This design was run with a modified .lib file in place of the original IHP SG13G2 PDK's. Gate delays, capacitances and power were changed (see the excerpt below), so these are not the results of the original IHP SG13G2. The PDK's .lef, .gds and wire RC files are unchanged.

### src/rtl/alu_pkg.sv
// alu_pkg: opcodes, FSM state encoding and single-cycle result helper for alu_mc
package alu_pkg;

    localparam logic [3:0] ALU_NOP  = 4'd0;
    localparam logic [3:0] ALU_ADD  = 4'd1;
    localparam logic [3:0] ALU_SUB  = 4'd2;
    localparam logic [3:0] ALU_AND  = 4'd3;
    localparam logic [3:0] ALU_OR   = 4'd4;
    localparam logic [3:0] ALU_SLL  = 4'd5;
    localparam logic [3:0] ALU_SRL  = 4'd6;
    localparam logic [3:0] ALU_XOR  = 4'd7;
    localparam logic [3:0] ALU_SRA  = 4'd8;
    localparam logic [3:0] ALU_SLT  = 4'd9;
    localparam logic [3:0] ALU_SLTU = 4'd10;
    localparam logic [3:0] ALU_MUL  = 4'd11;
    localparam logic [3:0] ALU_DIVU = 4'd12;
    localparam logic [3:0] ALU_REMU = 4'd13;

    localparam logic [1:0] ST_IDLE = 2'd0;
    localparam logic [1:0] ST_MUL  = 2'd1;
    localparam logic [1:0] ST_DIV  = 2'd2;
    localparam logic [1:0] ST_DONE = 2'd3;

    // Operands arrive pre-extended to 64 bits (zero- and sign-extended copies) so one
    // function serves every WIDTH; the caller keeps the low WIDTH bits. Multi-cycle and
    // illegal opcodes fall to the default and yield 0.
    function automatic logic [63:0] alu_single(input logic [3:0] op, input logic [63:0] au,
                                               input logic [63:0] bu, input logic [63:0] as,
                                               input logic [63:0] bs, input logic [5:0] sh);
        logic [63:0] r;
        r = '0;
        case (op)
            ALU_ADD:  r = au + bu;
            ALU_SUB:  r = au - bu;
            ALU_AND:  r = au & bu;
            ALU_OR:   r = au | bu;
            ALU_SLL:  r = au << sh;
            ALU_SRL:  r = au >> sh;
            ALU_XOR:  r = au ^ bu;
            ALU_SRA:  r = $signed(as) >>> sh;
            ALU_SLT:  r = 64'($signed(as) < $signed(bs));
            ALU_SLTU: r = 64'(au < bu);
            default:  r = '0;
        endcase
        return r;
    endfunction

endpackage

### src/rtl/alu_muldiv_iter.sv
// alu_muldiv_iter: iterative shift-add multiplier / restoring divider, one bit per cycle
//   clk, rst          clock, synchronous active-high reset
//   start_i           load operands and begin WIDTH iterations
//   div_i, rem_i      divide (else multiply); return remainder (else quotient)
//   op_a_i, op_b_i    multiplicand/dividend, multiplier/divisor
//   busy_o            iterations in progress
//   done_o            final iteration this cycle; result_o valid
//   result_o          result as it will stand after the final iteration
import alu_pkg::*;

module alu_muldiv_iter #(
    parameter int WIDTH = 32
) (
    input  logic             clk,
    input  logic             rst,
    input  logic             start_i,
    input  logic             div_i,
    input  logic             rem_i,
    input  logic [WIDTH-1:0] op_a_i,
    input  logic [WIDTH-1:0] op_b_i,
    output logic             busy_o,
    output logic             done_o,
    output logic [WIDTH-1:0] result_o
);
    localparam int CW = $clog2(WIDTH);
    logic             busy_q, div_q, rem_q;
    logic [CW-1:0]    cnt_q;
    // acc: product accumulator or partial remainder
    // sh:  multiplier (shifts right) or dividend/quotient (shifts left)
    // md:  multiplicand (shifts left) or divisor
    logic [WIDTH-1:0] acc_q, acc_d, sh_q, sh_d, md_q, md_d;
    logic [WIDTH:0]   r_shift, diff;

    always_comb begin
        r_shift = {acc_q, sh_q[WIDTH-1]};
        diff    = r_shift - {1'b0, md_q};
        // diff[WIDTH] set means the trial subtraction went negative: restore.
        // A zero divisor never goes negative, giving all-ones quotient and remainder = dividend.
        acc_d   = div_q ? (diff[WIDTH] ? r_shift[WIDTH-1:0] : diff[WIDTH-1:0])
                        : acc_q + (sh_q[0] ? md_q : '0);
        sh_d    = div_q ? {sh_q[WIDTH-2:0], ~diff[WIDTH]} : sh_q >> 1;
        md_d    = div_q ? md_q : md_q << 1;
    end

    assign busy_o   = busy_q;
    assign done_o   = busy_q && cnt_q == '0;
    assign result_o = (div_q && !rem_q) ? sh_d : acc_d;

    always_ff @(posedge clk) begin
        if (rst) begin
            busy_q <= 1'b0;
            div_q  <= 1'b0;
            rem_q  <= 1'b0;
            cnt_q  <= '0;
            acc_q  <= '0;
            sh_q   <= '0;
            md_q   <= '0;
        end else if (start_i) begin
            busy_q <= 1'b1;
            div_q  <= div_i;
            rem_q  <= rem_i;
            cnt_q  <= CW'(WIDTH - 1);
            acc_q  <= '0;
            sh_q   <= div_i ? op_a_i : op_b_i;
            md_q   <= div_i ? op_b_i : op_a_i;
        end else if (busy_q) begin
            busy_q <= cnt_q != '0;
            cnt_q  <= cnt_q - 1'b1;
            acc_q  <= acc_d;
            sh_q   <= sh_d;
            md_q   <= md_d;
        end
    end

endmodule

### src/rtl/alu_mc.sv
// alu_mc: multi-cycle integer ALU with valid/ready handshakes and registered result/flags
//   clk, rst                  clock, synchronous active-high reset
//   in_valid / in_ready       operation handshake (ready only in IDLE)
//   opcode, operand_1/2       operation select and operands (operand_2 low bits = shift amount)
//   out_valid / out_ready     result handshake; result held until accepted
//   alu_result, zero, illegal registered result, result==0 flag, unsupported-opcode flag
import alu_pkg::*;

module alu_mc #(
    parameter int WIDTH     = 32,
    parameter bit MULDIV_EN = 1'b1
) (
    input  logic             clk,
    input  logic             rst,
    input  logic             in_valid,
    output logic             in_ready,
    input  logic [3:0]       opcode,
    input  logic [WIDTH-1:0] operand_1,
    input  logic [WIDTH-1:0] operand_2,
    output logic             out_valid,
    input  logic             out_ready,
    output logic [WIDTH-1:0] alu_result,
    output logic             zero,
    output logic             illegal
);
    localparam int SW = $clog2(WIDTH);
    logic [1:0]       state_q, state_d;
    logic [WIDTH-1:0] res_q, res_d, single, md_res;
    logic             zero_q, zero_d, ill_q, ill_d;
    logic             accept, is_md, is_ill, md_done, md_busy;

    assign in_ready   = state_q == ST_IDLE && !md_busy;
    assign out_valid  = state_q == ST_DONE;
    assign alu_result = res_q;
    assign zero       = zero_q;
    assign illegal    = ill_q;
    assign accept     = in_valid && in_ready;
    assign is_md      = MULDIV_EN && opcode >= ALU_MUL && opcode <= ALU_REMU;
    assign is_ill     = opcode > ALU_REMU || (!MULDIV_EN && opcode >= ALU_MUL);
    // Illegal and mul/div opcodes already evaluate to 0 here.
    assign single     = WIDTH'(alu_single(opcode, 64'(operand_1), 64'(operand_2),
                                          64'($signed(operand_1)), 64'($signed(operand_2)),
                                          6'(operand_2[SW-1:0])));

    if (MULDIV_EN) begin : g_md
        alu_muldiv_iter #(.WIDTH(WIDTH)) u_md (
            .clk      (clk),
            .rst      (rst),
            .start_i  (accept && is_md),
            .div_i    (opcode != ALU_MUL),
            .rem_i    (opcode == ALU_REMU),
            .op_a_i   (operand_1),
            .op_b_i   (operand_2),
            .busy_o   (md_busy),
            .done_o   (md_done),
            .result_o (md_res)
        );
    end else begin : g_no_md
        assign md_busy = 1'b0;
        assign md_done = 1'b0;
        assign md_res  = '0;
    end

    always_comb begin
        state_d = state_q;
        res_d   = res_q;
        ill_d   = ill_q;
        if (accept) begin
            state_d = !is_md ? ST_DONE : (opcode == ALU_MUL ? ST_MUL : ST_DIV);
            res_d   = is_md ? res_q : single;
            ill_d   = is_md ? ill_q : is_ill;
        end else if ((state_q == ST_MUL || state_q == ST_DIV) && md_done) begin
            state_d = ST_DONE;
            res_d   = md_res;
            ill_d   = 1'b0;
        end else if (state_q == ST_DONE && out_ready) begin
            state_d = ST_IDLE;
        end
        zero_d = res_d == '0;
    end

    always_ff @(posedge clk) begin
        if (rst) begin
            state_q <= ST_IDLE;
            res_q   <= '0;
            zero_q  <= 1'b1;
            ill_q   <= 1'b0;
        end else begin
            state_q <= state_d;
            res_q   <= res_d;
            zero_q  <= zero_d;
            ill_q   <= ill_d;
        end
    end

endmodule

### config.mk
export PLATFORM = ihp-sg13g2
export DESIGN_NAME = alu_mc
export DESIGN_NICKNAME = d
export VERILOG_FILES = /design/src/rtl/alu_pkg.sv /design/src/rtl/alu_muldiv_iter.sv /design/src/rtl/alu_mc.sv
export SDC_FILE = /design/constraint.sdc
export NUM_CORES = 1
export LEC_CHECK = 0
export ABC_AREA = 0
export BUFFER_PORTS_ARGS = -buffer_cell sg13g2_buf_4
export CAP_MARGIN = 0
export CORE_MARGIN = 20
export CORE_UTILIZATION = 25
export CTS_CLUSTER_DIAMETER = 50
export DETAILED_ROUTE_END_ITERATION = 8
export GPL_ROUTABILITY_DRIVEN = 0
export GPL_TIMING_DRIVEN = 0
export LIB_FILES = /design/modified/sg13g2_stdcell_typ_1p20V_25C.lib
export SYNTH_ARGS = -nofsm -noshare
export SYNTH_HDL_FRONTEND = slang
export SYNTH_SLANG_ARGS = --single-unit
### constraint.sdc
create_clock -name clk -period 4.4 [get_ports clk]
set_input_delay 0.44 -clock clk [delete_from_list [all_inputs] [get_ports clk]]
set_output_delay 0.44 -clock clk [all_outputs]
set_load 0.03 [all_outputs]
### ihp-sg13g2_excerpts/config.mk
# Excerpt of ihp-sg13g2/config.mk
# A value set with ?= is a default, which the design's own settings replace.
export DONT_USE_CELLS += \
sg13g2_lgcp_1 \
sg13g2_sighold \
sg13g2_slgcp_1 \
sg13g2_dfrbp_2
export MIN_ROUTING_LAYER    ?= Metal2
export MAX_ROUTING_LAYER    ?= Metal5
### ihp-sg13g2_excerpts/tech.lef
# Excerpt of ihp-sg13g2/lef/sg13g2_tech.lef
LAYER Metal1
  TYPE ROUTING ;
  DIRECTION HORIZONTAL ;
  PITCH 0.42 ;
  WIDTH 0.16 ;
END Metal1
LAYER Metal2
  TYPE ROUTING ;
  DIRECTION VERTICAL ;
  PITCH 0.48 ;
  WIDTH 0.20 ;
END Metal2
LAYER Metal3
  TYPE ROUTING ;
  DIRECTION HORIZONTAL ;
  PITCH 0.42 ;
  WIDTH 0.20 ;
END Metal3
LAYER Metal4
  TYPE ROUTING ;
  DIRECTION VERTICAL ;
  PITCH 0.48 ;
  WIDTH 0.20 ;
END Metal4
LAYER Metal5
  TYPE ROUTING ;
  DIRECTION HORIZONTAL ;
  PITCH 0.42 ;
  WIDTH 0.20 ;
END Metal5
# Excerpt of ihp-sg13g2/lef/sg13g2_stdcell.lef
SITE CoreSite
  CLASS CORE ;
  SIZE 0.48 BY 3.78 ;
END CoreSite
### ihp-sg13g2_excerpts/setRC.tcl
# Excerpt of ihp-sg13g2/setRC.tcl
# kohm/um and pF/um, for estimates until the routed wires are extracted.
set_layer_rc -layer Metal2 -resistance 2.53519E-03 -capacitance 1.69121E-04
set_layer_rc -layer Metal3 -resistance 1.54329E-03 -capacitance 1.82832E-04
set_layer_rc -layer Metal4 -resistance 6.31424E-04 -capacitance 1.66454E-04
set_layer_rc -layer Metal5 -resistance 6.84051E-04 -capacitance 8.57431E-05
set_wire_rc -signal -resistance 2.07259E-03 -capacitance 1.73072E-04
set_wire_rc -clock -resistance 2.48603E-03 -capacitance 1.44812E-04
### ihp-sg13g2_excerpts/modified/cells.lib
/* modified .lib (not the original values) */
/* An excerpt, not the whole library; the values are the modified ones that the flow read. Cells:
   for some kinds of gate, the type with the most instances after synthesis (run 1). It also covers
   part of the worst setup path after layout (run 1). Some of that path's arcs have their delay
   table, with only the index points near the path's slews and loads. Of an arc's conditions, only
   those that set its delay on the path are kept. Further tables are examples, with their first few
   index points only. Other cells, attributes and tables are omitted. */
/* /design/modified/sg13g2_stdcell_typ_1p20V_25C.lib (modified) */
library (sg13g2_stdcell_typ_1p20V_25C) {
  delay_model : table_lookup;
  capacitive_load_unit (1,pf);
  leakage_power_unit : "1pW";
  time_unit : "1ns";
  voltage_unit : "1V";
  nom_voltage : 1.2;
  power_lut_template (POWER_7x7ds1) {
    variable_1 : input_transition_time;
    variable_2 : total_output_net_capacitance;
  }
  lu_table_template (TIMING_DELAY_7x7ds1) {
    variable_1 : input_net_transition;
    variable_2 : total_output_net_capacitance;
  }
  power_lut_template (passive_POWER_7x1ds1) {
    variable_1 : input_transition_time;
  }
  cell (sg13g2_a21oi_1) {
    area : 9.072;
    cell_leakage_power : 243.836;
    pin (Y) {
      direction : "output";
      function : "!((A1*A2)+B1)";
      internal_power () {
        related_pin : "B1";
        rise_power (POWER_7x7ds1) {
          index_1 ("0.0186, 0.0966, 0.174");
          index_2 ("0.001, 0.0234, 0.039");
          values ( \
            "0.00143311, 0.00171904, 0.00169266", \
            "0.00139512, 0.00156001, 0.0015907", \
            "0.00149353, 0.00151109, 0.00154911" \
          );
        }
      }
    }
    pin (A1) {
      direction : "input";
      capacitance : 0.00304406;
      rise_capacitance : 0.00301578;
      fall_capacitance : 0.00307234;
    }
    pin (A2) {
      direction : "input";
      capacitance : 0.00307998;
      rise_capacitance : 0.00312678;
      fall_capacitance : 0.00303319;
    }
    pin (B1) {
      direction : "input";
      capacitance : 0.00290707;
      rise_capacitance : 0.00297829;
      fall_capacitance : 0.00283587;
    }
  }
  cell (sg13g2_a221oi_1) {
    area : 14.5152;
    pin (Y) {
      direction : "output";
      function : "!((A1*A2)+(B1*B2)+C1)";
      timing () {
        related_pin : "C1";
        timing_sense : negative_unate;
        timing_type : combinational;
        when : "(!A1 * !A2 * B1 * !B2)";
        cell_rise (TIMING_DELAY_7x7ds1) {
          index_1 ("0.0186, 0.0966, 0.174");
          index_2 ("0.001, 0.0234");
          values ( \
            "0.0462349, 0.173193", \
            "0.0678174, 0.197737", \
            "0.0830619, 0.222108" \
          );
        }
      }
    }
    pin (A1) {
      direction : "input";
      capacitance : 0.00299622;
      rise_capacitance : 0.00297066;
      fall_capacitance : 0.00302177;
    }
    pin (A2) {
      direction : "input";
      capacitance : 0.00303249;
      rise_capacitance : 0.00308127;
      fall_capacitance : 0.00298373;
    }
    pin (B1) {
      direction : "input";
      capacitance : 0.00295378;
      rise_capacitance : 0.00294537;
      fall_capacitance : 0.00296218;
    }
    pin (B2) {
      direction : "input";
      capacitance : 0.0030508;
      rise_capacitance : 0.0031161;
      fall_capacitance : 0.0029855;
    }
    pin (C1) {
      direction : "input";
      capacitance : 0.00288446;
      rise_capacitance : 0.0029627;
      fall_capacitance : 0.00280621;
    }
  }
  cell (sg13g2_and2_1) {
    area : 9.072;
    cell_leakage_power : 319.255;
    pin (X) {
      direction : "output";
      function : "(A*B)";
      timing () {
        related_pin : "A";
        timing_sense : positive_unate;
        timing_type : combinational;
        cell_rise (TIMING_DELAY_7x7ds1) {
          index_1 ("0.0186, 0.0966, 0.174");
          index_2 ("0.001, 0.0234, 0.039");
          values ( \
            "0.0576788, 0.117521, 0.155543", \
            "0.0856839, 0.146373, 0.184329", \
            "0.104062, 0.16547, 0.203622" \
          );
        }
      }
    }
    pin (A) {
      direction : "input";
      capacitance : 0.00289852;
      rise_capacitance : 0.00290058;
      fall_capacitance : 0.00289644;
    }
    pin (B) {
      direction : "input";
      capacitance : 0.00289118;
      rise_capacitance : 0.00295203;
      fall_capacitance : 0.00283032;
    }
  }
  cell (sg13g2_buf_1) {
    area : 7.2576;
    cell_leakage_power : 164.372;
    pin (X) {
      direction : "output";
      function : "A";
      timing () {
        related_pin : "A";
        timing_sense : positive_unate;
        timing_type : combinational;
        cell_rise (TIMING_DELAY_7x7ds1) {
          index_1 ("0.0186, 0.0966");
          index_2 ("0.039, 0.0648, 0.108, 0.18");
          values ( \
            "0.138235, 0.200813, 0.305343, 0.47956", \
            "0.167801, 0.23028, 0.334971, 0.509103" \
          );
        }
      }
    }
    pin (A) {
      direction : "input";
      capacitance : 0.0028066;
      rise_capacitance : 0.00284299;
      fall_capacitance : 0.00277022;
    }
  }
  cell (sg13g2_dfrbpq_1) {
    area : 48.9888;
    cell_leakage_power : 1015.93;
    pin (Q) {
      direction : "output";
      function : "IQ";
      timing () {
        related_pin : "CLK";
        timing_sense : non_unate;
        timing_type : rising_edge;
        cell_rise (TIMING_DELAY_7x7ds1) {
          index_1 ("0.0186, 0.0966, 0.174");
          index_2 ("0.001, 0.0234");
          values ( \
            "0.109418, 0.155089", \
            "0.135718, 0.181791", \
            "0.153686, 0.199675" \
          );
        }
      }
    }
    pin (CLK) {
      direction : "input";
      capacitance : 0.00329592;
      rise_capacitance : 0.00353353;
      fall_capacitance : 0.00301871;
      internal_power () {
        rise_power (passive_POWER_7x1ds1) {
          index_1 ("0.0186, 0.0966");
          values ( \
            "0.00751182, 0.00724914" \
          );
        }
      }
    }
    pin (D) {
      direction : "input";
      capacitance : 0.00168935;
      rise_capacitance : 0.00167734;
      fall_capacitance : 0.00170137;
    }
    pin (RESET_B) {
      direction : "input";
      capacitance : 0.00605313;
      rise_capacitance : 0.00606494;
      fall_capacitance : 0.00604327;
    }
    ff (IQ,IQN) {
      clear : "RESET_B'";
      clocked_on : "CLK";
      next_state : "D";
    }
  }
  cell (sg13g2_inv_1) {
    area : 5.4432;
    cell_leakage_power : 100.175;
    pin (Y) {
      direction : "output";
      function : "!(A)";
      timing () {
        related_pin : "A";
        timing_sense : negative_unate;
        timing_type : combinational;
        cell_rise (TIMING_DELAY_7x7ds1) {
          index_1 ("0.0186, 0.0966, 0.174");
          index_2 ("0.001, 0.0234, 0.039");
          values ( \
            "0.0127501, 0.0526361, 0.0794449", \
            "0.0246967, 0.078975, 0.106852", \
            "0.0306648, 0.0998386, 0.130967" \
          );
        }
      }
    }
    pin (A) {
      direction : "input";
      capacitance : 0.00298215;
      rise_capacitance : 0.00303597;
      fall_capacitance : 0.00292834;
    }
  }
  cell (sg13g2_mux2_1) {
    area : 18.144;
    cell_leakage_power : 394.142;
    pin (X) {
      direction : "output";
      function : "(!S*A0)+(S*A1)";
      timing () {
        related_pin : "A0";
        timing_sense : positive_unate;
        timing_type : combinational;
        cell_fall (TIMING_DELAY_7x7ds1) {
          index_1 ("0.0186, 0.0966, 0.174");
          index_2 ("0.001, 0.0234");
          values ( \
            "0.0981573, 0.173332", \
            "0.130071, 0.206347", \
            "0.154248, 0.232815" \
          );
        }
      }
    }
    pin (A0) {
      direction : "input";
      capacitance : 0.00236347;
      rise_capacitance : 0.00239956;
      fall_capacitance : 0.00232737;
    }
    pin (A1) {
      direction : "input";
      capacitance : 0.00245192;
      rise_capacitance : 0.00248787;
      fall_capacitance : 0.00241597;
    }
    pin (S) {
      direction : "input";
      capacitance : 0.00429276;
      rise_capacitance : 0.0043321;
      fall_capacitance : 0.00425343;
    }
  }
  cell (sg13g2_nand2_1) {
    area : 7.2576;
    cell_leakage_power : 170.616;
    pin (Y) {
      direction : "output";
      function : "!(A*B)";
    }
    pin (A) {
      direction : "input";
      capacitance : 0.00328996;
      rise_capacitance : 0.00333751;
      fall_capacitance : 0.00324241;
    }
    pin (B) {
      direction : "input";
      capacitance : 0.00339506;
      rise_capacitance : 0.00352947;
      fall_capacitance : 0.00326063;
    }
  }
  cell (sg13g2_nand3_1) {
    area : 9.072;
    pin (Y) {
      direction : "output";
      function : "!(A*B*C)";
      timing () {
        related_pin : "A";
        timing_sense : negative_unate;
        timing_type : combinational;
        cell_fall (TIMING_DELAY_7x7ds1) {
          index_1 ("0.0186, 0.0966, 0.174, 0.3294");
          index_2 ("0.001, 0.0234, 0.039");
          values ( \
            "0.043051, 0.176638, 0.26784", \
            "0.0680322, 0.212739, 0.304461", \
            "0.0839205, 0.247282, 0.340819", \
            "0.105983, 0.304983, 0.407802" \
          );
        }
      }
    }
    pin (A) {
      direction : "input";
      capacitance : 0.00328294;
      rise_capacitance : 0.00332394;
      fall_capacitance : 0.00324193;
    }
    pin (B) {
      direction : "input";
      capacitance : 0.00343082;
      rise_capacitance : 0.003551;
      fall_capacitance : 0.00331064;
    }
    pin (C) {
      direction : "input";
      capacitance : 0.00339625;
      rise_capacitance : 0.00353428;
      fall_capacitance : 0.00325822;
    }
  }
  cell (sg13g2_nor2_1) {
    area : 7.2576;
    cell_leakage_power : 92.0451;
    pin (Y) {
      direction : "output";
      function : "!(A+B)";
      internal_power () {
        related_pin : "B";
        rise_power (POWER_7x7ds1) {
          index_1 ("0.0186, 0.0966");
          index_2 ("0.001, 0.0234, 0.039");
          values ( \
            "0.00133116, 0.00158014, 0.00158163", \
            "0.00128145, 0.00142919, 0.00145036" \
          );
        }
      }
    }
    pin (A) {
      direction : "input";
      capacitance : 0.00270621;
      rise_capacitance : 0.00268084;
      fall_capacitance : 0.00273157;
    }
    pin (B) {
      direction : "input";
      capacitance : 0.00259796;
      rise_capacitance : 0.00266357;
      fall_capacitance : 0.00253235;
    }
  }
  cell (sg13g2_nor4_2) {
    area : 21.7728;
    pin (Y) {
      direction : "output";
      function : "!(A+B+C+D)";
      timing () {
        related_pin : "C";
        timing_sense : negative_unate;
        timing_type : combinational;
        cell_rise (TIMING_DELAY_7x7ds1) {
          index_1 ("0.0966, 0.174, 0.3294");
          index_2 ("0.001, 0.0468");
          values ( \
            "0.0944353, 0.321956", \
            "0.107486, 0.341872", \
            "0.126204, 0.382227" \
          );
        }
      }
    }
    pin (A) {
      direction : "input";
      capacitance : 0.0051254;
      rise_capacitance : 0.00506619;
      fall_capacitance : 0.00518461;
    }
    pin (B) {
      direction : "input";
      capacitance : 0.00508827;
      rise_capacitance : 0.00507283;
      fall_capacitance : 0.00510371;
    }
    pin (C) {
      direction : "input";
      capacitance : 0.00504813;
      rise_capacitance : 0.00507313;
      fall_capacitance : 0.00502313;
    }
    pin (D) {
      direction : "input";
      capacitance : 0.00492523;
      rise_capacitance : 0.00508963;
      fall_capacitance : 0.00476084;
    }
  }
  cell (sg13g2_o21ai_1) {
    area : 9.072;
    cell_leakage_power : 187.427;
    pin (Y) {
      direction : "output";
      function : "!((A1+A2)*B1)";
      timing () {
        related_pin : "A2";
        timing_sense : negative_unate;
        timing_type : combinational;
        cell_rise (TIMING_DELAY_7x7ds1) {
          index_1 ("0.0186, 0.0966, 0.174");
          index_2 ("0.001, 0.0234, 0.039");
          values ( \
            "0.0409387, 0.151455, 0.226615", \
            "0.0615282, 0.176394, 0.251801", \
            "0.0759794, 0.200757, 0.27647" \
          );
        }
      }
    }
    pin (A1) {
      direction : "input";
      capacitance : 0.00316926;
      rise_capacitance : 0.00325633;
      fall_capacitance : 0.00308218;
    }
    pin (A2) {
      direction : "input";
      capacitance : 0.00314016;
      rise_capacitance : 0.00331589;
      fall_capacitance : 0.00296444;
    }
    pin (B1) {
      direction : "input";
      capacitance : 0.00301705;
      rise_capacitance : 0.00310164;
      fall_capacitance : 0.00293246;
    }
  }
  cell (sg13g2_or2_1) {
    area : 9.072;
    cell_leakage_power : 207.96;
    pin (X) {
      direction : "output";
      function : "(A+B)";
      timing () {
        related_pin : "A";
        timing_sense : positive_unate;
        timing_type : combinational;
        cell_rise (TIMING_DELAY_7x7ds1) {
          index_1 ("0.0186, 0.0966, 0.174");
          index_2 ("0.001, 0.0234, 0.039");
          values ( \
            "0.049039, 0.106437, 0.144223", \
            "0.0813714, 0.139224, 0.177057", \
            "0.102222, 0.160832, 0.198629" \
          );
        }
      }
    }
    pin (A) {
      direction : "input";
      capacitance : 0.00207375;
      rise_capacitance : 0.00206581;
      fall_capacitance : 0.00208168;
    }
    pin (B) {
      direction : "input";
      capacitance : 0.00192958;
      rise_capacitance : 0.00197313;
      fall_capacitance : 0.00188603;
    }
  }
  cell (sg13g2_tiehi) {
    area : 7.2576;
    cell_leakage_power : 95.8091;
    pin (L_HI) {
      direction : "output";
      function : "1";
    }
  }
  cell (sg13g2_xnor2_1) {
    area : 14.5152;
    cell_leakage_power : 451.859;
    pin (Y) {
      direction : "output";
      function : "!(A^B)";
      timing () {
        related_pin : "A";
        timing_sense : non_unate;
        timing_type : combinational;
        cell_rise (TIMING_DELAY_7x7ds1) {
          index_1 ("0.0186, 0.0966, 0.174");
          index_2 ("0.001, 0.0234, 0.039");
          values ( \
            "0.0391652, 0.134219, 0.19897", \
            "0.0589952, 0.15738, 0.222393", \
            "0.071314, 0.177384, 0.242959" \
          );
        }
      }
    }
    pin (A) {
      direction : "input";
      capacitance : 0.00680237;
      rise_capacitance : 0.00684253;
      fall_capacitance : 0.00676221;
    }
    pin (B) {
      direction : "input";
      capacitance : 0.00615686;
      rise_capacitance : 0.00618263;
      fall_capacitance : 0.00613108;
    }
  }
}
# results with the modified .lib
* Word-level counts from Yosys, hierarchy flattened
Cells that the tools add are included.
** Cells by class
- Add/subtract/negate cells :: 5
- $lt $le $gt $ge :: 5
- Equality and inequality tests :: 18
- Shift operators :: 3
- Multiplexer cells :: 28
- Bitwise operators :: 4
- Reduce and logical (&&, ||, !) cells :: 21
** Operator list (count)
- $mux 32 :: 15
- $pmux 32 s10 :: 1
- $add 32x32->32 :: 2
- $lt 32x32->1 :: 2
- $sub 33x32->33 :: 1
- $and 32x32->32 :: 1
- $logic_not 32->1 :: 1
- $or 32x32->32 :: 1
- $shl 32x5->32 :: 1
- $shr 32x5->32 :: 1
- $sshr 32x5->32 :: 1
- $sub 32x32->32 :: 1
- $xor 32x32->32 :: 1
- $eq 4x4->1 const B :: 5
- $eq 4x3->1 const B :: 4
- $mux 2 :: 5
- $mux 5 :: 2
- $eq 4x2->1 const B :: 2
- $logic_and 1x1->1 :: 8
- $logic_not 5->1 :: 1
- $mux 1 :: 5
- $reduce_bool 5->1 :: 1
- $sub 5x1->5 const B :: 1
- $eq 2x2->1 const B :: 2
- other kinds (16) :: 19
** Word-level totals
- Register bits after elaboration :: 140
- Input port bits :: 72
- Output and inout port bits :: 36
- Word-level logic and storage cells :: 95

* Logic depth before layout (Yosys ltp)
Gate-level depths: netlist (run 1).
- Word-level depth :: 7
- Depth in mapped cells :: 24
- Gate-level depth less buffers :: 16

* Modules after synthesis
Synthesis (run 1) repeated with hierarchy kept, for this count alone.
** Unflattened totals
- Cell total of the unflattened synthesis :: 3766
- Area, all modules :: 43697.0 um^2
** Modules (own cells, without submodules)
- alu_muldiv_iter :: instances 1, cells each 1899, area each 22629.4 um^2, seq. area each 5094.8 um^2
- alu_mc :: instances 1, cells each 1867, area each 21067.6 um^2, seq. area each 1763.6 um^2

* Least setup slack after synthesis (run 1)
Ideal clock, no wire load.
- Kind :: input-to-reg
- Start :: input port operand_2[0]
- End :: register zero_q, in the netlist zero
- Setup time :: 81 ps
- Data arrival time :: 2481 ps
- Required time :: 4319 ps
- Slack :: 1839 ps
- Stages :: 19
- Path buffers :: 5
- Cell sequence :: buf_2 buf_4 buf_4 buf_4 buf_2 mux4_1 mux2_1 mux2_1 a22oi_1 nand4_1 a22oi_1 inv_1 a221oi_1 o21ai_1 nor4_1 and4_1 nand4_1 nor4_2 a21o_1
** Between the ends
- Longest elaborated chain between the ends :: 5
- Elaborated cells on any way between the ends :: 14
- Classes of those cells :: add/sub (2); order compare (2); shift (3); mux (3); bitwise (3); reduce/logical (1)
** Ends and longest elaborated chain
- start, declared :: line alu_mc.sv:19 : input logic [WIDTH-1:0] operand_2,
- $sub 32x32->32 (tied with other cells) :: line alu_pkg.sv:34 : ALU_SUB: r = au - bu;
- $pmux 32 s10 * :: line alu_pkg.sv:32 : case (op)
- $mux 32 * :: line alu_mc.sv:70 : res_d = is_md ? res_q : single;
- $mux 32 * :: line alu_mc.sv:68 : if (accept) begin
- $logic_not 32->1 * :: line alu_mc.sv:79 : zero_d = res_d == '0;
- end signal, assigned :: line alu_mc.sv:91 : zero_q <= zero_d;
- end, declared :: line alu_mc.sv:29 : logic zero_q, zero_d, ill_q, ill_d;
Every way passes the cells marked *; elsewhere a longest branch is shown, timed or not.
A chain may end at the register's enable or synchronous reset.

* Worst setup path after layout (run 1)
Same ends and word-level chain as after synthesis.

* The excerpt's cells in the synthesized netlist (run 1)
** Instances and area
- nor2_1 :: count 480, total area 3483.6 um^2
- a21oi_1 :: count 386, total area 3501.8 um^2
- buf_1 :: count 366, total area 2656.3 um^2
- nand2_1 :: count 360, total area 2612.7 um^2
- o21ai_1 :: count 321, total area 2912.1 um^2
- dfrbpq_1 :: count 140, total area 6858.4 um^2
- mux2_1 :: count 135, total area 2449.4 um^2
- a221oi_1 :: count 130, total area 1887.0 um^2
- nand3_1 :: count 122, total area 1106.8 um^2
- xnor2_1 :: count 116, total area 1683.8 um^2
- and2_1 :: count 115, total area 1043.3 um^2
- inv_1 :: count 103, total area 560.6 um^2
- or2_1 :: count 41, total area 372.0 um^2
- nor4_2 :: count 14, total area 304.8 um^2
- tiehi :: count 1, total area 7.3 um^2
- types not in the excerpt (25) :: count 859, total area 10646.5 um^2
- total :: count 3689, total area 42086.4 um^2

* Cell delays on the worst setup path of the routed design (run 1)
Extracted parasitics: loads include the wires, and delays are computed at the effective capacitance, not at the whole load.
** Launch
- Kind :: input-to-reg
- Input arrival :: 0.4400 ns
** Arcs
- buf_2 :: arc A->X, edge in and out rise->rise, wire delay to the input 0.0000 ns, input slew 0.0001 ns, load capacitance 0.0282 pF, cell delay 0.0770 ns
- buf_4 :: arc A->X, edge in and out rise->rise, wire delay to the input 0.0003 ns, input slew 0.0576 ns, load capacitance 0.0377 pF, cell delay 0.1056 ns
- buf_1 :: arc A->X, edge in and out rise->rise, wire delay to the input 0.0000 ns, input slew 0.0464 ns, load capacitance 0.0764 pF, cell delay 0.2386 ns
- buf_4 :: arc A->X, edge in and out rise->rise, wire delay to the input 0.0016 ns, input slew 0.2734 ns, load capacitance 0.0154 pF, cell delay 0.1592 ns
- buf_1 :: arc A->X, edge in and out rise->rise, wire delay to the input 0.0001 ns, input slew 0.0381 ns, load capacitance 0.0659 pF, cell delay 0.2098 ns
- buf_4 :: arc A->X, edge in and out rise->rise, wire delay to the input 0.0020 ns, input slew 0.2367 ns, load capacitance 0.0249 pF, cell delay 0.1572 ns
- buf_1 :: arc A->X, edge in and out rise->rise, wire delay to the input 0.0001 ns, input slew 0.0431 ns, load capacitance 0.0872 pF, cell delay 0.2635 ns
- buf_2 :: arc A->X, edge in and out rise->rise, wire delay to the input 0.0005 ns, input slew 0.3109 ns, load capacitance 0.0337 pF, cell delay 0.1762 ns
- buf_1 :: arc A->X, edge in and out rise->rise, wire delay to the input 0.0002 ns, input slew 0.0732 ns, load capacitance 0.0948 pF, cell delay 0.2922 ns
- mux4_1 :: arc S0->X, edge in and out rise->fall, wire delay to the input 0.0040 ns, input slew 0.3379 ns, load capacitance 0.0272 pF, cell delay 0.3920 ns
- mux2_1 :: arc A1->X, edge in and out fall->fall, wire delay to the input 0.0009 ns, input slew 0.1143 ns, load capacitance 0.0211 pF, cell delay 0.2042 ns
- mux2_1 :: arc A0->X, edge in and out fall->fall, wire delay to the input 0.0003 ns, input slew 0.0922 ns, load capacitance 0.0172 pF, cell delay 0.1831 ns
- a22oi_1 :: arc B1->Y, edge in and out fall->rise, wire delay to the input 0.0003 ns, input slew 0.0782 ns, load capacitance 0.0109 pF, cell delay 0.1068 ns
- nand4_1 :: arc D->Y, edge in and out rise->fall, wire delay to the input 0.0002 ns, input slew 0.0989 ns, load capacitance 0.0081 pF, cell delay 0.1637 ns
- o21ai_1 :: arc A2->Y, edge in and out fall->rise, wire delay to the input 0.0001 ns, input slew 0.1482 ns, load capacitance 0.0123 pF, cell delay 0.1324 ns
- nand3_1 :: arc A->Y, edge in and out rise->fall, wire delay to the input 0.0002 ns, input slew 0.1146 ns, load capacitance 0.0047 pF, cell delay 0.0961 ns
- a221oi_1 :: arc C1->Y, edge in and out fall->rise, wire delay to the input 0.0000 ns, input slew 0.0747 ns, load capacitance 0.0170 pF, cell delay 0.1537 ns
- nand4_1 :: arc A->Y, edge in and out rise->fall, wire delay to the input 0.0003 ns, input slew 0.2041 ns, load capacitance 0.0142 pF, cell delay 0.2241 ns
- nor4_2 :: arc C->Y, edge in and out fall->rise, wire delay to the input 0.0003 ns, input slew 0.2002 ns, load capacitance 0.0165 pF, cell delay 0.1912 ns
- nand4_1 :: arc C->Y, edge in and out rise->fall, wire delay to the input 0.0004 ns, input slew 0.1678 ns, load capacitance 0.0083 pF, cell delay 0.1793 ns
- nor4_2 :: arc D->Y, edge in and out fall->rise, wire delay to the input 0.0001 ns, input slew 0.1316 ns, load capacitance 0.0044 pF, cell delay 0.0948 ns
- a21o_1 :: arc A1->X, edge in and out rise->rise, wire delay to the input 0.0000 ns, input slew 0.0910 ns, load capacitance 0.0215 pF, cell delay 0.1355 ns
** End of the path
- Data arrival time :: 4.3892 ns
- Required time :: 4.5758 ns
- Slack :: 0.1866 ns

# results with the modified .lib
==> reports/metrics.csv, run 1 <==
stage,metric,value,unit
run_status,outcome,finished with violations,
run_status,failing checks,fanout limit,
drt,via/cell ratio,7.52,
synth,Ys Warns,1,
sta,maximum operating frequency,0.237,GHz
sta,worst-margin pin slew,0.524,ns
placement,HPWL after detailed placement,151,mm
clock_tree,TritonCTS Buffers,49,
floorplan,Die Y,450,um
pwr,switch share,37.8,%
critical_path,Arrival @ worst endpoint,4.39,ns
drt,Antenna Nets Post-Route,0,
clock_tree,postcts setup bufs,0,
synth,Main synth FF type,dfrbpq_1,
layout,nets,4316,
drt,1st-iter DRT viols,3944,
clock_tree,TritonCTS clock tree,built,
global_routing,largest net degree at the start of global routing,17,
sta,clk_skew,0.0106,ns
floorplan,io pins,108,
global_routing,GRT overflow,0,
sta,"Hold Vio Cnt, Final",0,
global_routing,first-pass GRT wire length,247,mm
pwr,Clk network pwr share,42.4,%
synth,cell taking the most area after synthesis,dfrbpq_1,
pwr,Seq pwr share,27.0,%
synth,synth cell count leaders,"nor2_1 (480), a21oi_1 (386), buf_1 (366)",
critical_path,CP Launch Type,primary input,
layout,Non-Filler Instances,4254,
clock_tree,Skew-Pair Late Insertion Delay,0.28,ns
pwr,Max VDD drop,5.92,mV
floorplan,DIE WIDTH,450,um
sta,RSZ-0062 raised after global routing,false,
critical_path,Worst EP required,4.58,ns
floorplan,starting density of the core,25.4,%
pwr,Comb pwr share,30.7,%
pwr,Int Power,0.00295,W
floorplan,full die area,0.203,sq mm
drt,DRT Metal2 WL,65.5,mm
placement,Inst Count DP,4193,
critical_path,CP Class,in2reg,
layout,post-layout util,29.2,%
global_routing,initial antenna violation count,1,
critical_path,r2r worst-path depth,24,
drt,TritonRoute pass-1 iters,6,
pwr,Leakage,12400,nW
clock_tree,clk buf depth,3,
drt,routed len/inst,41.7,um
clock_tree,CTS root buffer,buf_16,
synth,Netlist Area Pre-Place,0.0421,sq mm
sta,Tmin final,4.21,ns
pwr,Psw,0.00180,W
sta,Slew Limit Fails,0,
synth,most frequent cell after synthesis,nor2_1,
floorplan,tap cells,0,
pwr,Power Density,98.2,mW/mm^2
sta,max-fanout violation count,1,
placement,IO buf count,55,
synth,post-synthesis area per instance,11.4,sq um
sta,max_slew headroom,79.1,%
synth,share of the synthesized area in the top cell type,16.3,%
global_routing,vias in the first global route,29134,
sta,final setup fails,0,
critical_path,Worst Path Max Fanout,8,
layout,P&R area growth vs syn,15.2,%
clock_tree,CTS Hold Bufs,0,
synth,Synth cell types,40,
layout,antenna fix cells,0,
sta,Tcrit/Tclk final,95.8,%
synth,"flops & latches, synth",140,
clock_tree,total clock sinks,140,
synth,largest cells by area after synthesis,"dfrbpq_1 (16%), a21oi_1 (8.3%), nor2_1 (8.3%), o21ai_1 (6.9%), buf_1 (6.3%)",
drt,vias,31976,
clock_tree,post-CTS sizing,0,
floorplan,row cnt,107,
floorplan,core box area,0.166,sq mm
critical_path,Setup crit end kind,flip-flop,
hold_path,worst min path class,reg2reg,
drt,# DRC,0,
global_routing,overall routing resource usage,11.0,%
clock_tree,H-tree depth,5,
drt,Post-Route WL,178,mm
synth,Syn Inst Count,3689,
drt,Metal4 wire length,25.8,mm
layout,fraction of layout cells with a size suffix above 1,5.95,%
synth,sequential share of the synthesized area,16.3,%
clock_tree,Clock Pin Slew Worst Setup and Hold Paths,0.02,ns
flow_run,max_cap viols,0,
drt,Metal3 WL,81.1,mm
hold_path,hold-critical path depth,2,
pwr,Power Total,0.00476,W
## worst max-delay path, stage by stage
cell and delay, ns:
buf_2 0.08, buf_4 0.11, buf_1 0.24, buf_4 0.16, buf_1 0.21, buf_4 0.16, buf_1 0.26, buf_2 0.18
buf_1 0.29, mux4_1 0.39, mux2_1 0.20, mux2_1 0.18, a22oi_1 0.11, nand4_1 0.16, o21ai_1 0.13, nand3_1 0.10
a221oi_1 0.15, nand4_1 0.22, nor4_2 0.19, nand4_1 0.18, nor4_2 0.09, a21o_1 0.14
## power groups by stage
stage	Clock [W]	Sequential [W]	Combinational, W
floorplan	0	0.00127	0.000840
global placement	0	0.00129	0.00130
detailed placement	0	0.00129	0.00138
CTS	0.00200	0.00128	0.00139
global route	0.00207	0.00129	0.00153
finish	0.00202	0.00128	0.00146
## placed cells by master, fill, tap and decap left out, types with 16 or more instances in the layout
cell type / n
a21o_1: 69
buf_1: 675
buf_16: 52
mux2_1: 135
nor4_1: 35
nor2_1: 480
buf_4: 79
nand2_1: 360
a22oi_1: 107
xor2_1: 47
nor3_1: 102
tiehi: 140
a221oi_1: 130
or2_1: 41
xnor2_1: 116
or3_1: 16
o21ai_1: 321
mux4_1: 43
nand3_1: 122
a21oi_1: 386
nand4_1: 58
buf_2: 85
dfrbpq_1: 140
nand2b_1: 97
nor2b_1: 112
or4_1: 16
and2_1: 115
inv_1: 103
## area by class of cell
cell class                      count  area, sq um
Fill cell                       11530       117000
Multi-Input combinational cell   2971        30700
Sequential cell                   140         6860
Buffer                            474         4010
Timing Repair Buffer              365         3050
Clock buffer                       61         2330
Tie cell                          140         1020
Inverter                          103          561
## flip-flops by register name (all words and copies together) (netlist names)
name,count
g_md.u_md.acc_q,32
alu_result,32
g_md.u_md.cnt_q,5
g_md.u_md.md_q,32
zero,1
g_md.u_md.div_q,1
state_q,2
g_md.u_md.busy_o,1
illegal,1
g_md.u_md.rem_q,1
g_md.u_md.sh_q,32
## cell families (layout without fill, tap and decap cells)
kind of cell	count (synthesis)	in the layout	share of synthesized area [%]
simple gates	1611	1611	32.7
compound gates	1018	1018	24.7
buf+inv	577	1003	10.9
mux	179	179	9.76
xor+xnor	163	163	5.62
flops	140	140	16.3
other cells	1	140	0.0172
## layer usage
layer / track usage [%] / vias up / share of wire, %
Metal1: - / 13948 / -
Metal2: 23.1 / 14924 / 37
Metal3: 18.5 / 2779 / 46
Metal4: 2.20 / 325 / 15
Metal5: 0.670 / - / 2.8
## stage by stage
step,hold WS [ns],worst slack [ns],setup TNS (ns),cell area [sq um]
floorplan,0.226,1.84,0,43100
global placement,0.244,1.02,0,43900
detailed placement,0.249,-0.118,-0.118,46100
CTS,0.255,0.183,0,48500
global route,0.268,0.0451,0,48500
finish,0.255,0.187,0,48500
## final timing paths
kind	from	end	slack (ns)
max	operand_2[0]	zero	0.19
min	g_md.u_md.cnt_q[4]	g_md.u_md.cnt_q[4]	0.26
max reg2reg	g_md.u_md.sh_q[0]	zero	0.46
min reg2reg	g_md.u_md.cnt_q[4]	g_md.u_md.cnt_q[4]	0.26
Power figures use the tool's default switching activity.
==> run 2, diff against run 1 <==
--- a/config.mk
+++ b/config.mk
@@ -10,6 +10,7 @@
 export CAP_MARGIN = 0
 export CORE_MARGIN = 20
 export CORE_UTILIZATION = 25
+export CTS_BUF_LIST = sg13g2_buf_16
 export CTS_CLUSTER_DIAMETER = 50
 export DETAILED_ROUTE_END_ITERATION = 8
 export GPL_ROUTABILITY_DRIVEN = 0
# results with the modified .lib
==> reports/metrics.csv, run 2 (synthesis gave the netlist of run 1 again) <==
stage,metric,value,unit,change
floorplan,core box area,0.166,sq mm,unchanged
drt,# DRC,0,,unchanged
layout,fraction of layout cells with a size suffix above 1,5.67,%,-0.28 points
run_status,failing checks,fanout limit,,
clock_tree,H-tree depth,5,,unchanged
layout,"commonest non-fill, non-tap cell in the layout",buf_1,,
placement,Inst Count DP,4193,,unchanged
layout,most frequent cells in the layout,"buf_1 (675), nor2_1 (480), a21oi_1 (386), nand2_1 (360), o21ai_1 (321)",,
floorplan,Die Y,450,um,unchanged
floorplan,io pins,108,,unchanged
placement,HPWL after detailed placement,151,mm,unchanged
run_status,outcome,finished with violations,,
sta,"Hold Vio Cnt, Final",0,,unchanged
global_routing,overall routing resource usage,11.0,%,about the same
placement,Place WS,-0.118,ns,unchanged
sta,maximum operating frequency,0.235,GHz,-0.95%
pwr,Max VDD drop,5.20,mV,-12%
drt,1st-iter DRT viols,4060,,+2.9%
pwr,Power Density,97.6,mW/mm^2,-0.60%
layout,P&R area growth vs syn,15.1,%,about the same
flow_run,max_cap viols,0,,unchanged
placement,IO buf count,55,,unchanged
floorplan,full die area,0.203,sq mm,unchanged
floorplan,row cnt,107,,unchanged
drt,Post-Route WL,177,mm,about the same
floorplan,starting density of the core,25.4,%,unchanged
global_routing,largest net degree at the start of global routing,17,,unchanged
sta,final setup fails,0,,unchanged
sta,max-fanout violation count,1,,unchanged
floorplan,tap cells,0,,unchanged
sta,Slew Limit Fails,0,,unchanged
global_routing,initial antenna violation count,1,,unchanged
drt,routed len/inst,41.7,um,about the same
sta,max_slew headroom,78.0,%,-1.1 points
drt,via/cell ratio,7.50,,-0.18%
drt,TritonRoute pass-1 iters,6,,unchanged
critical_path,Setup crit end kind,flip-flop,,
critical_path,Worst EP required,4.57,ns,about the same
sta,clk_skew,0.0107,ns,+0.000108 ns
sta,RSZ-0062 raised after global routing,false,,
sta,worst-margin pin slew,0.551,ns,+0.0269 ns
clock_tree,Clock Pin Slew Worst Setup and Hold Paths,0.02,ns,about the same
clock_tree,TritonCTS clock tree,built,,
drt,vias,31934,,-0.13%
clock_tree,CTS Hold Bufs,0,,unchanged
clock_tree,CTS root buffer,buf_16,,
sta,Tcrit/Tclk final,96.7,%,+0.92 points
clock_tree,TritonCTS Buffers,49,,unchanged
global_routing,vias in the first global route,29119,,-0.051%
sta,final setup margin,0.146,ns,-0.0406 ns
layout,Non-Filler Instances,4256,,+0.047%
critical_path,"reg-to-reg slack, setup",0.40,ns,-0.06 ns
global_routing,GRT overflow,0,,unchanged
critical_path,Arrival @ worst endpoint,4.42,ns,+0.03 ns
critical_path,CP Launch Type,primary input,,
sta,setup TNS,0,ns,unchanged
sta,Tmin final,4.25,ns,+0.0406 ns
layout,nets,4316,,unchanged
global_routing,first-pass GRT wire length,247,mm,about the same
critical_path,CP Class,in2reg,,
pwr,Leakage,12400,nW,about the same
floorplan,DIE WIDTH,450,um,unchanged
clock_tree,clk buf depth,3,,unchanged
clock_tree,Skew-Pair Late Insertion Delay,0.28,ns,about the same
drt,Antenna Nets Post-Route,0,,unchanged
hold_path,worst min path class,reg2reg,,
clock_tree,total clock sinks,140,,unchanged
critical_path,Worst Path Max Fanout,8,,unchanged
## run 2: stage by stage
| stage | util, % | cell area (sq um) | hold WS (ns) | total power [W] |
|---|---|---|---|---|
| after floorplan | - | 43100 | 0.226 | 0.00211 |
| after detailed placement | 27.8 | 46100 | 0.249 | 0.00267 |
| after CTS | 29.2 | 48400 | 0.255 | 0.00464 |
| after global routing | 29.2 | 48400 | 0.268 | 0.00485 |
| final | 29.2 | 48400 | 0.254 | 0.00473 |
| after global placement | 26.5 | 43900 | 0.244 | 0.00258 |
## run 2: where the power goes
| group | internal [W] | switching [W] | total (W) |
|---|---|---|---|
| combinational | 0.000445 | 0.00102 | 0.00146 |
| clock | 0.00125 | 0.000722 | 0.00198 |
| sequential | 0.00122 | 0.0000622 | 0.00128 |
| total | 0.00292 | 0.00180 | 0.00473 |
## run 2: worst max-delay path: stages
cell	delay (ns)
buf_2	0.08
buf_4	0.11
buf_1	0.24
buf_4	0.16
buf_1	0.21
buf_4	0.16
buf_1	0.26
buf_2	0.18
buf_1	0.29
mux4_1	0.39
mux2_1	0.20
mux2_1	0.18
a22oi_1	0.11
nand4_1	0.16
o21ai_1	0.13
nand3_1	0.09
a221oi_1	0.16
nand4_1	0.24
nor4_2	0.19
nand4_1	0.18
nor4_2	0.09
a21o_1	0.16
## run 2: cell type report
cell class | instances | area, sq um
Multi-Input combinational cell | 2971 | 30700
Clock inverter | 12 | 65.3
Inverter | 103 | 561
Sequential cell | 140 | 6860
Antenna cell | 2 | 10.9
Timing Repair Buffer | 365 | 3050
Clock buffer | 49 | 2220
Buffer | 474 | 4010
Fill cell | 11533 | 117000
Tie cell | 140 | 1020
## run 2: repair_timing
action / in CTS / in global routing
setup buffers: 0 / 0
gates resized for setup: 0 / 1
endpoints found under the setup margin: 0 / 1
## run 2: layer usage
layer / track usage (%) / wire [um] / up-vias
Metal2: 23.2 / 66900 / 14995
Metal5: 0.670 / 4440 / -
Metal1: - / - / 13948
Metal4: 2.16 / 24600 / 272
Metal3: 18.5 / 81500 / 2719
## run 2: final timing paths
| check | from | endpoint | cells past startpoint |
|---|---|---|---|
| worst max-delay path | operand_2[0] | zero | 22 |
| worst min-delay path | g_md.u_md.cnt_q[4] | g_md.u_md.cnt_q[4] | 2 |
| worst min register to register | g_md.u_md.cnt_q[4] | g_md.u_md.cnt_q[4] | 2 |
| worst max register to register | g_md.u_md.sh_q[0] | zero | 24 |
==> run 3, diff against run 2 <==
--- a/config.mk
+++ b/config.mk
@@ -16,6 +16,7 @@
 export GPL_ROUTABILITY_DRIVEN = 0
 export GPL_TIMING_DRIVEN = 0
 export LIB_FILES = /design/modified/sg13g2_stdcell_typ_1p20V_25C.lib
+export SETUP_SLACK_MARGIN = 0.5
 export SYNTH_ARGS = -nofsm -noshare
 export SYNTH_HDL_FRONTEND = slang
 export SYNTH_SLANG_ARGS = --single-unit
# results with the modified .lib
==> reports/metrics.csv, run 3 (synthesis gave the netlist of run 1 again) <==
stage,metric,value,unit,change
layout,fraction of layout cells with a size suffix above 1,5.90,%,+0.24 points
critical_path,r2r worst-path depth,24,,unchanged
floorplan,tap cells,0,,unchanged
floorplan,row cnt,107,,unchanged
clock_tree,postcts setup bufs,0,,unchanged
layout,FILL cells,11528,,-0.043%
critical_path,CP Launch Type,primary input,,
layout,Non-Filler Instances,4256,,unchanged
global_routing,vias in the first global route,29119,,unchanged
drt,# DRC,0,,unchanged
critical_path,RR Startpoint,g_md.u_md.sh_q[0],,
drt,1st-iter DRT viols,3868,,-4.7%
sta,RSZ-0062 raised after global routing,false,,
pwr,Leakage,12400,nW,about the same
clock_tree,Skew-Pair Late Insertion Delay,0.28,ns,about the same
clock_tree,Clock Pin Slew Worst Setup and Hold Paths,0.02,ns,about the same
hold_path,end of the worst hold path,g_md.u_md.cnt_q[4],,
drt,Post-Route WL,177,mm,about the same
clock_tree,TritonCTS clock tree,built,,
layout,post-layout util,29.2,%,about the same
global_routing,initial antenna violation count,1,,unchanged
critical_path,Setup crit end kind,flip-flop,,
critical_path,CP Class,in2reg,,
clock_tree,clk buf depth,3,,unchanged
sta,worst-margin pin slew,0.545,ns,-0.00627 ns
placement,Inst Count DP,4193,,unchanged
sta,WHS,0.255,ns,+0.00125 ns
clock_tree,CTS Hold Bufs,0,,unchanged
hold_path,hold_sp,g_md.u_md.cnt_q[4],,
pwr,Power Total,0.00472,W,about the same
sta,Tmin final,3.79,ns,-0.461 ns
critical_path,Arrival @ worst endpoint,3.96,ns,-0.46 ns
clock_tree,total clock sinks,140,,unchanged
sta,Slew Limit Fails,0,,unchanged
drt,routed len/inst,41.7,um,about the same
run_status,outcome,finished with violations,,
critical_path,"reg-to-reg slack, setup",0.72,ns,+0.32 ns
sta,setup TNS,0,ns,unchanged
layout,P&R area growth vs syn,15.1,%,about the same
global_routing,GRT overflow,0,,unchanged
layout,most frequent cells in the layout,"buf_1 (665), nor2_1 (480), a21oi_1 (386), nand2_1 (360), o21ai_1 (321)",,
sta,clk_skew,0.00942,ns,-0.00132 ns
global_routing,largest net degree at the start of global routing,17,,unchanged
sta,final setup fails,0,,unchanged
drt,Antenna Nets Post-Route,0,,unchanged
floorplan,DIE WIDTH,450,um,unchanged
placement,HPWL after detailed placement,151,mm,unchanged
sta,maximum operating frequency,0.264,GHz,+12%
drt,vias,32077,,+0.45%
clock_tree,CTS root buffer,buf_16,,
sta,max-fanout violation count,1,,unchanged
pwr,Power Density,97.5,mW/mm^2,-0.13%
floorplan,full die area,0.203,sq mm,unchanged
sta,Tcrit/Tclk final,86.2,%,-10 points
global_routing,first-pass GRT wire length,247,mm,about the same
hold_path,hold-critical path depth,2,,unchanged
critical_path,Worst Path Max Fanout,8,,unchanged
sta,"Hold Vio Cnt, Final",0,,unchanged
global_routing,overall routing resource usage,11.0,%,about the same
sta,max_slew headroom,78.3,%,+0.25 points
critical_path,RR Endpoint,zero,,
pwr,Max VDD drop,5.17,mV,-0.58%
floorplan,core box area,0.166,sq mm,unchanged
critical_path,Worst EP required,4.57,ns,about the same
run_status,failing checks,fanout limit,,
drt,via/cell ratio,7.54,,+0.45%
placement,IO buf count,55,,unchanged
hold_path,worst min path class,reg2reg,,
drt,TritonRoute pass-1 iters,5,,-1
layout,"commonest non-fill, non-tap cell in the layout",buf_1,,
clock_tree,H-tree depth,5,,unchanged
floorplan,starting density of the core,25.4,%,unchanged
clock_tree,TritonCTS Buffers,49,,unchanged
flow_run,max_cap viols,0,,unchanged
floorplan,Die Y,450,um,unchanged
floorplan,io pins,108,,unchanged
layout,nets,4316,,unchanged
## run 3: cell count changes in the layout (fill, tap and decap cells not counted)
cell | previous run | this run
buf_1 | 675 | 665
buf_2 | 73 | 83
## run 3: what timing repair did
action	CTS	global route
pin swaps	0	2
resized for setup	4	7
endpoints found under the setup margin	1	1
## run 3: worst max path at each step
stage | from | end | slack, ns | cells past startpoint
floorplan | operand_2[0] | zero | 1.84 | 19
global placement | operand_2[0] | zero | 1.02 | 18
detailed placement | operand_2[0] | zero | -0.12 | 25
CTS | operand_2[0] | zero | 0.53 | 25
global route | operand_2[0] | zero | 0.55 | 22
finish | operand_2[0] | zero | 0.61 | 25
## run 3: per-layer routing
layer   vias to the layer above  GRT usage (%)  routed length (um)
Metal3                     2885           18.5               81200
Metal2                    14919           23.2               65800
Metal5                        -          0.670                4880
Metal4                      323           2.16               25600
Metal1                    13950              -                   -
## run 3: power breakdown
part / internal, W / total (W) / switching (W)
Sequential: 0.00122 / 0.00128 / 0.0000616
Combinational: 0.000445 / 0.00146 / 0.00101
Clock: 0.00125 / 0.00198 / 0.000719
## run 3: layout make-up
type	count	area, sq um	area share, %
Sequential cell	140	6860	14.2
Clock inverter	12	65.3	0.135
Timing Repair Buffer	365	3070	6.33
Tie cell	140	1020	2.10
Multi-Input combinational cell	2971	30700	63.3
Inverter	103	561	1.16
Buffer	474	4010	8.27
Antenna cell	2	10.9	0.0225
Clock buffer	49	2220	4.59
## run 3: worst max-delay path, stage by stage
cell and delay (ns):
buf_2 0.08, buf_4 0.11, buf_2 0.16, buf_4 0.12, buf_2 0.14, buf_4 0.12, buf_2 0.14, buf_4 0.12
buf_1 0.21, buf_2 0.16, buf_2 0.18, buf_1 0.20, buf_2 0.23, mux4_1 0.30, a21oi_1 0.08, o21ai_1 0.05
a21oi_1 0.06, o21ai_1 0.10, nor3_1 0.10, o21ai_1 0.09, nand2_1 0.07, nand4_1 0.11, nor4_1 0.23, and4_1 0.21
a21o_1 0.15
## run 3: stage by stage
step	cell area, sq um	worst slack, ns
floorplan	43100	1.84
global placement	43900	1.02
detailed placement	46100	-0.118
CTS	48400	0.529
global route	48500	0.547
finish	48500	0.607
